==> config.mk <==
export PLATFORM = asap7
export DESIGN_NAME = ctrl_sequencer
export DESIGN_NICKNAME = d
export VERILOG_FILES = /design/src/rtl/ctrl_sequencer.sv
export SDC_FILE = /design/constraint.sdc
export NUM_CORES = 1
export LEC_CHECK = 0
export BUFFER_PORTS_ARGS = -buffer_cell BUFx4_ASAP7_75t_R
export CAP_MARGIN = 20
export CORE_MARGIN = 1.5
export CORE_UTILIZATION = 30
export CORNER = WC
export CTS_CLUSTER_DIAMETER = 25
export DETAILED_ROUTE_END_ITERATION = 12
export GPL_TIMING_DRIVEN = 0
export SYNTH_ARGS = -nofsm -noshare
export SYNTH_HDL_FRONTEND = slang
export SYNTH_SLANG_ARGS = --single-unit
==> constraint.sdc <==
# times in ps, capacitances in fF
create_clock -name clk -period 1110 [get_ports clk]
set_input_delay 222 -clock clk [delete_from_list [all_inputs] [get_ports clk]]
set_output_delay 222 -clock clk [all_outputs]
set_load 3 [all_outputs]
==> src/rtl/ctrl_sequencer.sv <==
// ctrl_sequencer
//   Multi-cycle control sequencer for the 32-bit RISC-like datapath. It accepts
//   one instruction per valid/ready handshake and steps it through
//   FETCH -> DECODE -> EXEC -> [MEM] -> [WB], driving the datapath strobes.
//   An unknown opcode parks the sequencer in TRAP with a sticky illegal flag
//   until reset.
//
// Ports
//   clk, rst                 rising-edge clock, synchronous active-high reset
//   start                    leave IDLE and begin sequencing
//   instr[31:0], instr_valid instruction word (opcode = instr[31:26]) and valid
//   instr_ready              sequencer accepts instr this cycle (FETCH)
//   zero_flag                datapath zero flag, steers bz
//   mem_ready                data memory done (only with MEM_WAIT_EN)
//   ir_we, rf_re             IR latch, register-file read
//   alu_op[2:0], alu_src_imm ALU op (0 ADD, 1 AND, 2 PASS_A), immediate B operand
//   reg_dst, wb_sel          write destination (1 = rd), write-back source (1 = mem)
//   mem_re, mem_we           data-memory read / write
//   rf_we, sp_we             register-file / stack-pointer write
//   pc_we, pc_sel_branch     PC update, branch-target select
//   retired                  one-cycle pulse in the last cycle of an instruction
//   illegal                  sticky unknown-opcode flag
//   state[2:0]               current state, for debug
//
// Configuration
//   MEM_WAIT_EN  when defined, MEM holds its strobe until mem_ready is sampled high;
//                otherwise MEM lasts exactly one cycle and mem_ready is ignored.

module ctrl_sequencer (
    input  logic        clk,
    input  logic        rst,
    input  logic        start,
    input  logic [31:0] instr,
    input  logic        instr_valid,
    output logic        instr_ready,
    input  logic        zero_flag,
    input  logic        mem_ready,
    output logic        ir_we,
    output logic        rf_re,
    output logic [2:0]  alu_op,
    output logic        alu_src_imm,
    output logic        reg_dst,
    output logic        wb_sel,
    output logic        mem_re,
    output logic        mem_we,
    output logic        rf_we,
    output logic        sp_we,
    output logic        pc_we,
    output logic        pc_sel_branch,
    output logic        retired,
    output logic        illegal,
    output logic [2:0]  state
);

    typedef enum logic [2:0] {
        S_IDLE   = 3'd0,
        S_FETCH  = 3'd1,
        S_DECODE = 3'd2,
        S_EXEC   = 3'd3,
        S_MEM    = 3'd4,
        S_WB     = 3'd5,
        S_TRAP   = 3'd6
    } state_t;

    localparam logic [5:0] OP_ADD  = 6'b000000;
    localparam logic [5:0] OP_AND  = 6'b000001;
    localparam logic [5:0] OP_ADDI = 6'b000100;
    localparam logic [5:0] OP_LD   = 6'b001101;
    localparam logic [5:0] OP_ST   = 6'b001110;
    localparam logic [5:0] OP_LDSP = 6'b001111;
    localparam logic [5:0] OP_MOVE = 6'b010001;
    localparam logic [5:0] OP_BZ   = 6'b010101;

    localparam logic [2:0] ALU_ADD  = 3'd0;
    localparam logic [2:0] ALU_AND  = 3'd1;
    localparam logic [2:0] ALU_PASS = 3'd2;

    state_t     r_state;
    state_t     w_next;
    logic [5:0] r_opcode;
    logic       r_illegal;

    // Opcode class flags
    logic       w_legal, w_load, w_store, w_branch, w_imm, w_rd, w_sp;
    logic [2:0] w_alu_sel;
    logic       w_mem_done;
    logic       w_unused;

    // Ungated strobes; the ports force them low while rst is high
    logic       w_instr_ready, w_ir_we, w_rf_re, w_alu_src_imm, w_reg_dst, w_wb_sel;
    logic       w_mem_re, w_mem_we, w_rf_we, w_sp_we, w_pc_we, w_pc_sel, w_retired;
    logic [2:0] w_alu_op;

`ifdef MEM_WAIT_EN
    assign w_mem_done = mem_ready;
    assign w_unused   = ^instr[25:0];
`else
    assign w_mem_done = 1'b1;
    assign w_unused   = ^{instr[25:0], mem_ready};
`endif

    always_ff @(posedge clk) begin
        if (rst) begin
            r_state   <= S_IDLE;
            r_opcode  <= '0;
            r_illegal <= 1'b0;
        end else begin
            r_state <= w_next;
            if (r_state == S_FETCH && instr_valid)
                r_opcode <= instr[31:26];
            if (r_state == S_DECODE && !w_legal)
                r_illegal <= 1'b1;
        end
    end

    always_comb begin
        w_legal   = 1'b1;
        w_load    = 1'b0;
        w_store   = 1'b0;
        w_branch  = 1'b0;
        w_imm     = 1'b0;
        w_rd      = 1'b0;
        w_sp      = 1'b0;
        w_alu_sel = ALU_ADD;
        case (r_opcode)
            OP_ADD:  w_rd = 1'b1;
            OP_AND:  begin w_alu_sel = ALU_AND; w_rd = 1'b1; end
            OP_ADDI: w_imm = 1'b1;
            OP_LD:   begin w_load = 1'b1; w_imm = 1'b1; end
            OP_ST:   begin w_store = 1'b1; w_imm = 1'b1; end
            OP_LDSP: begin w_load = 1'b1; w_imm = 1'b1; w_sp = 1'b1; end
            OP_MOVE: begin w_alu_sel = ALU_PASS; w_rd = 1'b1; end
            OP_BZ:   begin w_alu_sel = ALU_PASS; w_branch = 1'b1; end
            default: w_legal = 1'b0;
        endcase
    end

    always_comb begin
        w_next        = r_state;
        w_instr_ready = 1'b0;
        w_ir_we       = 1'b0;
        w_rf_re       = 1'b0;
        w_alu_op      = '0;
        w_alu_src_imm = 1'b0;
        w_reg_dst     = 1'b0;
        w_wb_sel      = 1'b0;
        w_mem_re      = 1'b0;
        w_mem_we      = 1'b0;
        w_rf_we       = 1'b0;
        w_sp_we       = 1'b0;
        w_pc_we       = 1'b0;
        w_pc_sel      = 1'b0;
        w_retired     = 1'b0;
        case (r_state)
            S_IDLE: if (start) w_next = S_FETCH;
            S_FETCH: begin
                w_instr_ready = 1'b1;
                if (instr_valid) begin
                    w_ir_we = 1'b1;
                    w_next  = S_DECODE;
                end
            end
            S_DECODE: begin
                w_rf_re = 1'b1;
                w_next  = w_legal ? S_EXEC : S_TRAP;
            end
            S_EXEC: begin
                w_alu_op      = w_alu_sel;
                w_alu_src_imm = w_imm;
                if (w_branch) begin
                    // bz completes here; the PC select tracks zero_flag live
                    w_pc_we   = 1'b1;
                    w_pc_sel  = zero_flag;
                    w_retired = 1'b1;
                    w_next    = S_FETCH;
                end else if (w_load || w_store) begin
                    w_next = S_MEM;
                end else begin
                    w_next = S_WB;
                end
            end
            S_MEM: begin
                w_mem_re = w_load;
                w_mem_we = w_store;
                if (w_mem_done) begin
                    if (w_store) begin
                        w_pc_we   = 1'b1;
                        w_retired = 1'b1;
                        w_next    = S_FETCH;
                    end else begin
                        w_next = S_WB;
                    end
                end
            end
            S_WB: begin
                w_pc_we   = 1'b1;
                w_retired = 1'b1;
                w_rf_we   = !w_sp;
                w_sp_we   = w_sp;
                w_wb_sel  = w_load;
                w_reg_dst = w_rd;
                w_next    = S_FETCH;
            end
            S_TRAP: w_next = S_TRAP;
            default: w_next = S_IDLE;
        endcase
    end

    // A reset cycle silences every output so an aborted instruction never
    // writes into the datapath.
    assign instr_ready   = w_instr_ready & ~rst;
    assign ir_we         = w_ir_we & ~rst;
    assign rf_re         = w_rf_re & ~rst;
    assign alu_op        = rst ? '0 : w_alu_op;
    assign alu_src_imm   = w_alu_src_imm & ~rst;
    assign reg_dst       = w_reg_dst & ~rst;
    assign wb_sel        = w_wb_sel & ~rst;
    assign mem_re        = w_mem_re & ~rst;
    assign mem_we        = w_mem_we & ~rst;
    assign rf_we         = w_rf_we & ~rst;
    assign sp_we         = w_sp_we & ~rst;
    assign pc_we         = w_pc_we & ~rst;
    assign pc_sel_branch = w_pc_sel & ~rst;
    assign retired       = w_retired & ~rst;
    assign illegal       = r_illegal & ~rst;
    assign state         = rst ? '0 : r_state;

endmodule
==> reports/results.ini, run 1 <==
[worst_setup_path]
crit_family=buffers and inverters
crit_path_top_delay_cell=AND3x1
crit_chain=BUFx4f > INVx1 > AND2x2 > AND3x1 > OA211x2 > BUFx2 > BUFx4
path_buf_inv=4
critPathCaptureType=primary output
max_stage_delay_ps=50
cp_data_arrival_time_ps=505
crit_required_ps=888
crit_type=in2out
cp-start-kind=input pin
crit_fanout=9

[pwr]
ir_drop_mv=0.559
p_per_area_nw_per_um2=3360
power_w=0.0000612
power_leakage_nw=298

[logic_synthesis]
synthTopCellsByCount=INVx1 (11), AND2x2 (10), DFFHQNx1 (10), OA211x2 (10), NAND2x1 (9)
ys_types=29
netlist_area_um2=13.6
synthXorXnorAreaFrac=0
synth-compound-area-share=0.226
synthSimpleGateAreaFrac=0.346
ys.flop_type=DFFHQNx1
synth_fa_ha_area_frac=0
yosys.area.top_type=DFFHQNx1
synth.most_common_cell=INVx1
synth_comb_area_leader=simple AND/OR/NAND/NOR gates
synthCells=119
postSynthAreaPerCell_um2=0.115
synth-seq-area-share=0.214
synth_seq_cells=10
synth_top_area_frac=0.214
synth_area_leaders=DFFHQNx1 (21%), OA211x2 (8.5%), BUFx6f (7.5%)
synthArstFlopShare=0
syn-num-nets=157
synth_warnings=1

[grt]
grt_max_degree=11
gr-usage-all-layers=0.0386
grt_pass1_vias=1038
grt_pass1_wl_um=480
grt_overflow=0

[route]
firstDrtPassIters=2
ant_nets=0
viasPerCell=5.52
dr.first_iter.drc_count=30
wirelength_um=289
wire_per_inst_um=1.45
dr_total_vias=1098
drc=0

[timing]
slew_violations=0
rsz0062_at_grt=false
finalSetupViolCount=0
fmax_ghz=1.38
hold_violations=0
period_minus_slack_ps=727
worst-slew-pin-transition_ps=90.8
tns_ps=0
fin_crit_sh=0.655
finalClockSkew_ps=4.22
max_slew_margin=0.716

[cells_and_area]
final_util=0.420
area_growth_pct=33.7
final-seq-area_um2=2.92
layout-drive-gt1-share=0.523
final_nets=190
diodes=0
multiInputGateArea_um2=7.81
layout.cells.non_filler=199
n_fill_cell=235

[floorplan]
num_io_pins=58
core_um2=43.4
initial_utilization=0.315
die_area_um2=94.9
die_h_um=9.74
core.rowCount=24
die_w_um=9.74

[clocking]
postCtsSetupBuffers=0
cts_root_buf=BUFx2
cts_buffers=3
cts_max_level=1
clk_pin_slew_ps=32
clk_latency_ps=60
clock-sinks=10
cts_hold_buf=0
ctsResizeCount=0
cts_buffer_depth=2
cts_tree=done

[placement]
portBuffers=28
dp_hpwl_um=241
gp_congestion=0.477
dp.cells=195

[worst_hold_path]
hold_class=reg2reg

[run]
maxCapViolations=0

[outcome]
status=finished, final reports clean

-- flip-flops by register name (all words and copies together), names as in the netlist --
register and flops:
r_illegal 1, r_state 3, r_opcode 6
-- worst paths after layout --
check	startpoint	endpoint	slack, ps	cells past startpoint
hold / removal	r_illegal	r_illegal	102	2
setup / recovery	rst	reg_dst	383	7
hold reg to reg	r_illegal	r_illegal	102	2
setup reg to reg	r_state[1]	r_opcode[5]	742	7
-- layout make-up --
cell class,instances,area share
multi-input combinational,77,0.428
sequential,10,0.160
inverter,12,0.0320
clock buffer,4,0.0184
tie,1,0.00240
timing repair buffer,28,0.157
tap,48,0.0767
buffer,19,0.125
-- power breakdown --
part / internal (W) / switching [W]
registers: 0.0000128 / 0.00000129
logic: 0.0000215 / 0.0000188
clock network: 0.00000343 / 0.00000309
total: 0.0000378 / 0.0000232
-- worst min-delay path, delay by kind of cell (launching register included) --
kind,cells,cell delay (ps)
and+or+nand+nor,1,21
AOI/OAI and AO/OA,1,28
DFF,1,76
-- per-stage QoR --
step | area, µm² | hold WS, ps | setup WS [ps]
6_report | 18.2 | 102 | 383
4_1_cts | 18.2 | 104 | 380
3_3_place_gp | 17.9 | 103 | 380
3_5_place_dp | 17.9 | 103 | 381
5_1_grt | 18.2 | 106 | 372
2_1_floorplan | 13.6 | 120 | 411
-- logic make-up (layout without fill, tap and decap cells) --
logic type	after synthesis	count (layout)
AO/OA/AOI/OAI	26	26
AND/OR/NAND/NOR	51	51
flip-flops	10	10
buffers and inverters	31	63
other	1	1
-- layer usage --
metal | part of all wire | vias to the layer above | global-route usage | routed length [µm]
M1 | - | 467 | - | -
M2 | 0.41 | 563 | 0.0800 | 118
M3 | 0.47 | 46 | 0.0740 | 135
M4 | 0.066 | 22 | 0.0193 | 19
M5 | 0.052 | 0 | 0.0143 | 15
M6 | 0 | 0 | 0 | 0
M7 | 0 | - | 0 | 0
-- layout by cell type, fill, tap and decap left out, drive strengths merged --
| master | netlist | routed |
|---|---|---|
| AOI21 | 1 | 1 |
| OR3 | 4 | 4 |
| OA21 | 4 | 4 |
| AO31 | 1 | 1 |
| OA211 | 10 | 10 |
| OR4 | 5 | 5 |
| BUF | 19 | 51 |
| OAI21 | 1 | 1 |
| OR2 | 1 | 1 |
| NOR2 | 7 | 7 |
| TIELO | 1 | 1 |
| OAI22 | 1 | 1 |
| INV | 12 | 12 |
| DFFHQN | 10 | 10 |
| AND4 | 5 | 5 |
| AO32 | 1 | 1 |
| AND3 | 8 | 8 |
| NAND2 | 9 | 9 |
| AO21 | 5 | 5 |
| AND2 | 10 | 10 |
| AOI211 | 2 | 2 |
| OR5 | 2 | 2 |
Note: power is estimated with default switching activity, not from simulation.
==> inputs of run 2 (changes only) <==
Settings changed: ABC_AREA from default to 1.
Clock period 1110 ps to 639 ps, I/O delays scaled along.
==> run 2 against run 1 <==
Clock-buffer cell count unchanged. Combinational power is 37% lower. Sequential share of layout area increased by 0.43 points. Sequential power increased by 46%. Non-clock buffer count is 6 lower. Setup slack got worse by 330 ps. Global-route usage is 0.23 points lower. Highest routed layer unchanged.
==> reports/results.ini, run 2 <==
[timing]
fin_crit_sh=0.924
period_minus_slack_ps=591
rsz0062_at_grt=false
tns_ps=0  ; unchanged
worst-slew-pin-transition_ps=119  ; +28.2 ps
fmax_ghz=1.69
finalClockSkew_ps=4.32  ; +0.101 ps
finalSetupViolCount=0  ; unchanged
max_slew_margin=0.628  ; -0.0882
slew_violations=0  ; unchanged
worst_slack_ps=48.4  ; -334 ps
hold_violations=0  ; unchanged

[route]
dr_total_vias=1002  ; -8.7%
wire_per_inst_um=1.35  ; -7.1%
ant_nets=0  ; unchanged
dr.first_iter.drc_count=19  ; -37%
wirelength_um=259  ; -10%
firstDrtPassIters=2  ; unchanged
drc=0  ; unchanged
viasPerCell=5.22  ; -5.4%

[logic_synthesis]
synth_warnings=1  ; unchanged
netlist_area_um2=13.2  ; -3.5%
synth_area_leaders=DFFHQNx1 (22%), NAND2x1 (9.3%), NOR2x1 (9.3%)
synth_seq_cells=10  ; unchanged
synthCells=112  ; -5.9%
syn-num-nets=150  ; -4.5%
yosys.area.top_type=DFFHQNx1
synth_top_area_frac=0.221  ; +0.00781
synthTopCellsByCount=NAND2x1 (14), NOR2x1 (14), INVx1 (13), DFFHQNx1 (10), AND3x1 (8)
synth-seq-area-share=0.221  ; +0.00781
postSynthAreaPerCell_um2=0.118  ; +2.5%
ys.flop_type=DFFHQNx1
ys_types=30  ; +3.4%
synthArstFlopShare=0  ; unchanged

[grt]
grt_use_m3=0.0595  ; -0.0145
grt_use_m2=0.0903  ; +0.0103
use_m4=0.0167  ; -0.00261
gr-usage-all-layers=0.0363  ; -0.00234
grt_pass1_vias=937  ; -9.7%
grt_overflow=0  ; unchanged
grt_max_degree=11  ; unchanged
grt_pass1_wl_um=425  ; -11%
top_usage_layer=M2

[cells_and_area]
final_cell_mix=BUFx4 (28), NOR2x1 (14), NAND2x1 (14), INVx1 (13), DFFHQNx1 (10)
final_common_cell=BUFx4
fin_area_um2=17.8  ; -2.6%
layout-drive-gt1-share=0.458  ; -0.0648
largest_register=r_opcode
top_regs=r_opcode (6), r_state (3), r_illegal (1)
area_growth_pct=34.9
final_nets=183  ; -3.7%
largest_reg_flops=6  ; unchanged
diodes=0  ; unchanged

[clocking]
clock-sinks=10  ; unchanged
clk_pin_slew_ps=32  ; about the same
ctsResizeCount=0  ; unchanged
cts_buffers=3  ; unchanged
cts_hold_buf=0  ; unchanged
cts_max_level=1  ; unchanged
postCtsSetupBuffers=0  ; unchanged
cts_buffer_depth=2  ; unchanged
clk_latency_ps=59  ; about the same
cts_tree=done
cts_root_buf=BUFx2

[worst_setup_path]
crit_type=reg2out
crit_chain=INVx1 > AND3x2 > AND4x1 > BUFx6f > AOI21x1 > NAND2x2 > BUFx2 > BUFx4
reg2reg_from=r_state[0]
worst-r2r-setup-slack_ps=273  ; -470 ps
crit_family=buffers and inverters
crit_path_top_delay_cell=DFFHQNx1
cp-start-kind=register
path_buf_inv=4  ; unchanged
r2r-end=r_opcode[4]
critPathCaptureType=primary output
max_stage_delay_ps=112  ; +62 ps
crit_required_ps=511  ; -377 ps
crit_fanout=5  ; -4
cp_data_arrival_time_ps=463  ; -42 ps
reg2reg_depth=7  ; unchanged

[worst_hold_path]
hold_depth=2  ; unchanged
hold_class=in2reg
hp-start=rst
min_to=r_state[2]

[floorplan]
num_io_pins=58  ; unchanged
die_w_um=9.62  ; -1.2%
initial_utilization=0.308  ; -0.00611
core_um2=42.7  ; -1.6%
die_area_um2=92.6  ; -2.4%
core.rowCount=24  ; unchanged
die_h_um=9.62  ; -1.2%

[placement]
place_area_um2=17.4  ; -2.7%
gp_congestion=0.489  ; +2.5%
dp_hpwl_um=225  ; -6.5%
portBuffers=28  ; unchanged
dp_slack_ps=113  ; -268 ps

[run]
maxCapViolations=0  ; unchanged

[pwr]
power_leakage_nw=289  ; -3.2%
p_per_area_nw_per_um2=3240  ; -3.4%
power_w=0.0000576  ; -5.9%
ir_drop_mv=0.492  ; -12%

[outcome]
status=finished, final reports clean

-- run 2: cell count changes after synthesis, moves of 3 or more --
cell	before	now
AND2x2	10	3
AO21x1	5	2
AND4x1	5	2
BUFx4f	3	0
OR4x1	5	1
OA211x2	10	6
OAI21x1	1	4
OR3x1	4	1
NOR2x1	6	14
NAND2x1	9	14
AOI21x1	1	4
-- run 2: area by class of cell --
type                            count  area (µm²)
Buffer                             13        1.74
Sequential cell                    10        2.92
Clock buffer                        4       0.335
Inverter                           15       0.729
Tie cell                            1      0.0437
Tap cell                           48        1.40
Multi-Input combinational cell     73        7.74
Fill cell                         233        24.9
Timing Repair Buffer               28        2.86
-- run 2: logic make-up (layout without fill, tap and decap cells) --
group,after synthesis,count (layout),synth area share
simple gates,52,52,0.393
flops,10,10,0.221
compound gates,21,21,0.195
buf+inv,28,60,0.187
other cells,1,1,0.00332
-- run 2: worst max path at each step --
stage,to,from,cells after the start
2_1_floorplan,retired,rst,8
3_3_place_gp,retired,rst,9
3_5_place_dp,retired,rst,9
4_1_cts,retired,r_state[1],8
5_1_grt,retired,r_state[1],8
6_report,retired,r_state[1],8
-- run 2: per-layer routing --
| layer | routed length [µm] | part of all wire |
|---|---|---|
| M7 | 0 | 0 |
| M6 | 0 | 0 |
| M5 | 7 | 0.027 |
| M4 | 22 | 0.085 |
| M3 | 107 | 0.41 |
| M2 | 121 | 0.47 |
-- run 2: metrics by stage --
step	hold WS, ps	utilization	cells
floorplan	119	-	112
global placement	102	0.408	188
detailed placement	102	0.408	188
CTS	74.4	0.416	192
global route	73.4	0.416	192
finish	75.2	0.416	192
-- run 2: worst register-to-register path: stages, from the launching register on --
cell and delay, ps:
DFFHQNx1 128, INVx4 31, AND3x4 45, NAND2x2 30, BUFx12f 36, NAND2x1 14
OA211x2 56, BUFx6f 27
-- run 2: report_power, final --
part | internal [W] | switching (W)
clock | 0.00000596 | 0.00000542
sequential | 0.0000177 | 0.00000308
combinational | 0.0000126 | 0.0000125
==> inputs of run 3 (changes only) <==
==> constraint.sdc (replaced) <==
# times in ps, capacitances in fF
create_clock -name clk -period 639 [get_ports clk]
set_input_delay 0 -clock clk [delete_from_list [all_inputs] [get_ports clk]]
set_output_delay 0 -clock clk [all_outputs]
set_load 3 [all_outputs]
==> run 3 against run 2 <==
Sequential power about the same. Die area unchanged. Setup slack improved by 130 ps. Final cell count increased by 1.0%. Register-to-register slack about the same. Clock skew is 0.15 ps lower.
==> reports/results.ini, run 3 (same netlist as run 2, synthesis figures left out) <==
[cells_and_area]
largest_reg_flops=6  ; unchanged
layout-drive-gt1-share=0.466  ; +0.00742
area_growth_pct=36.0
layout.cells.non_filler=194  ; +1.0%
top_regs=r_opcode (6), r_state (3), r_illegal (1)
final_nets=185  ; +1.1%
final_cell_mix=BUFx4 (28), NOR2x1 (14), NAND2x1 (14), INVx1 (13)
largest_register=r_opcode
n_fill_cell=231  ; -0.86%
final_common_cell=BUFx4
multiInputGateArea_um2=7.74  ; unchanged
final-seq-area_um2=2.92  ; unchanged
diodes=0  ; unchanged

[grt]
grt_pass1_vias=942  ; +0.53%
gr-usage-all-layers=0.0365  ; +0.000237
grt_max_degree=11  ; unchanged
grt_pass1_wl_um=428  ; +0.71%
grt_overflow=0  ; unchanged

[floorplan]
core_um2=42.7  ; unchanged
core.rowCount=24  ; unchanged
die_area_um2=92.6  ; unchanged
die_h_um=9.62  ; unchanged
die_w_um=9.62  ; unchanged
initial_utilization=0.308  ; unchanged
num_io_pins=58  ; unchanged

[timing]
finalSetupViolCount=0  ; unchanged
tns_ps=0  ; unchanged
max_slew_margin=0.633  ; +0.00450
slew_violations=0  ; unchanged
worst-slew-pin-transition_ps=118  ; -1.44 ps
fmax_ghz=2.16  ; +28%
period_minus_slack_ps=463  ; -128 ps
fin_crit_sh=0.724  ; -0.200
rsz0062_at_grt=false
hold_violations=0  ; unchanged
finalClockSkew_ps=4.17  ; -0.145 ps

[clocking]
clk_latency_ps=59  ; about the same
cts_tree=done
clk_pin_slew_ps=32  ; about the same
cts_hold_buf=2  ; +2
clock-sinks=10  ; unchanged
cts_root_buf=BUFx2
cts_buffers=3  ; unchanged
ctsResizeCount=0  ; unchanged
cts_max_level=1  ; unchanged
cts_buffer_depth=2  ; unchanged
postCtsSetupBuffers=0  ; unchanged

[worst_setup_path]
crit_path_top_delay_cell=DFFHQNx1
cp-startpoint=r_state[1]
crit_chain=INVx1 > AND3x2 > AND4x1 > BUFx6f > AOI21x1 > NAND2x2 > BUFx2 > BUFx4
max_stage_delay_ps=112  ; about the same
crit_type=reg2out
crit_fanout=5  ; unchanged
crit_required_ps=639  ; +128 ps
cp-start-kind=register
critPathCaptureType=primary output
reg2reg_depth=7  ; unchanged
reg2reg_from=r_state[0]
cp_data_arrival_time_ps=463  ; about the same

[route]
dr.first_iter.drc_count=17  ; -2
firstDrtPassIters=2  ; unchanged
wirelength_um=258  ; -0.39%
viasPerCell=5.20  ; -0.34%
dr_total_vias=1009  ; +0.70%
wire_per_inst_um=1.33  ; -1.4%
drc=0  ; unchanged
ant_nets=0  ; unchanged

[pwr]
ir_drop_mv=0.519  ; +5.4%
power_leakage_nw=290  ; +0.65%
p_per_area_nw_per_um2=3230  ; -0.54%

[worst_hold_path]
hp-start=rst
hold_class=in2reg
hold_depth=4  ; +2

[run]
maxCapViolations=0  ; unchanged

[placement]
dp_hpwl_um=225  ; unchanged
gp_congestion=0.489  ; unchanged
dp.cells=188  ; unchanged
portBuffers=28  ; unchanged

[outcome]
status=finished, final reports clean

-- run 3: changes by cell type in the layout (fill, tap and decap cells not counted) --
cell and delta:
BUFx2 +2
-- run 3: final timing paths --
path | endpoint | slack (ps)
setup / recovery | retired | 176
hold / removal | r_state[2] | 1
setup reg to reg | r_opcode[4] | 274
hold reg to reg | r_illegal | 102
-- run 3: metal layers --
| layer | vias up | routed length, µm | GRT usage |
|---|---|---|---|
| M3 | 49 | 106 | 0.0588 |
| M1 | 425 | - | - |
| M5 | 0 | 7 | 0.0117 |
| M4 | 13 | 23 | 0.0167 |
| M2 | 522 | 121 | 0.0923 |
| M6 | 0 | 0 | 0 |
| M7 | - | 0 | 0 |
-- run 3: power breakdown --
part	switching (W)	internal (W)	leakage [nW]
Sequential	0.00000308	0.0000177	26.6
Clock	0.00000544	0.00000596	4.71
Combinational	0.0000126	0.0000127	259
Total	0.0000211	0.0000364	290
-- run 3: critical path: cells and delay by family, from the launching register on --
kind	cells	cell delay (ps)
AOI/OAI and AO/OA	1	18
DFF	1	112
and+or+nand+nor	3	125
buffers and inverters	4	147
-- run 3: layout make-up --
cell class              count  area share
tie cells                   1     0.00244
plain buffers              13      0.0969
clock buffers               4      0.0187
inverters                  15      0.0407
repair buffers             30       0.168
well taps                  48      0.0782
multi-input cells          73       0.432
flip-flops and latches     10       0.163
-- run 3: metrics by stage --
step,setup slack (ps),util,area [µm²],total power [W],hold slack (ps)
final,176,0.419,17.9,0.0000577,1.42
after global routing,160,0.419,17.9,0.0000599,1.81
after CTS,174,0.419,17.9,0.0000579,0.488
after detailed placement,245,0.408,17.4,0.0000467,16.0
after global placement,245,0.408,17.4,0.0000466,15.9
after floorplan,271,-,13.2,0.0000419,14.0
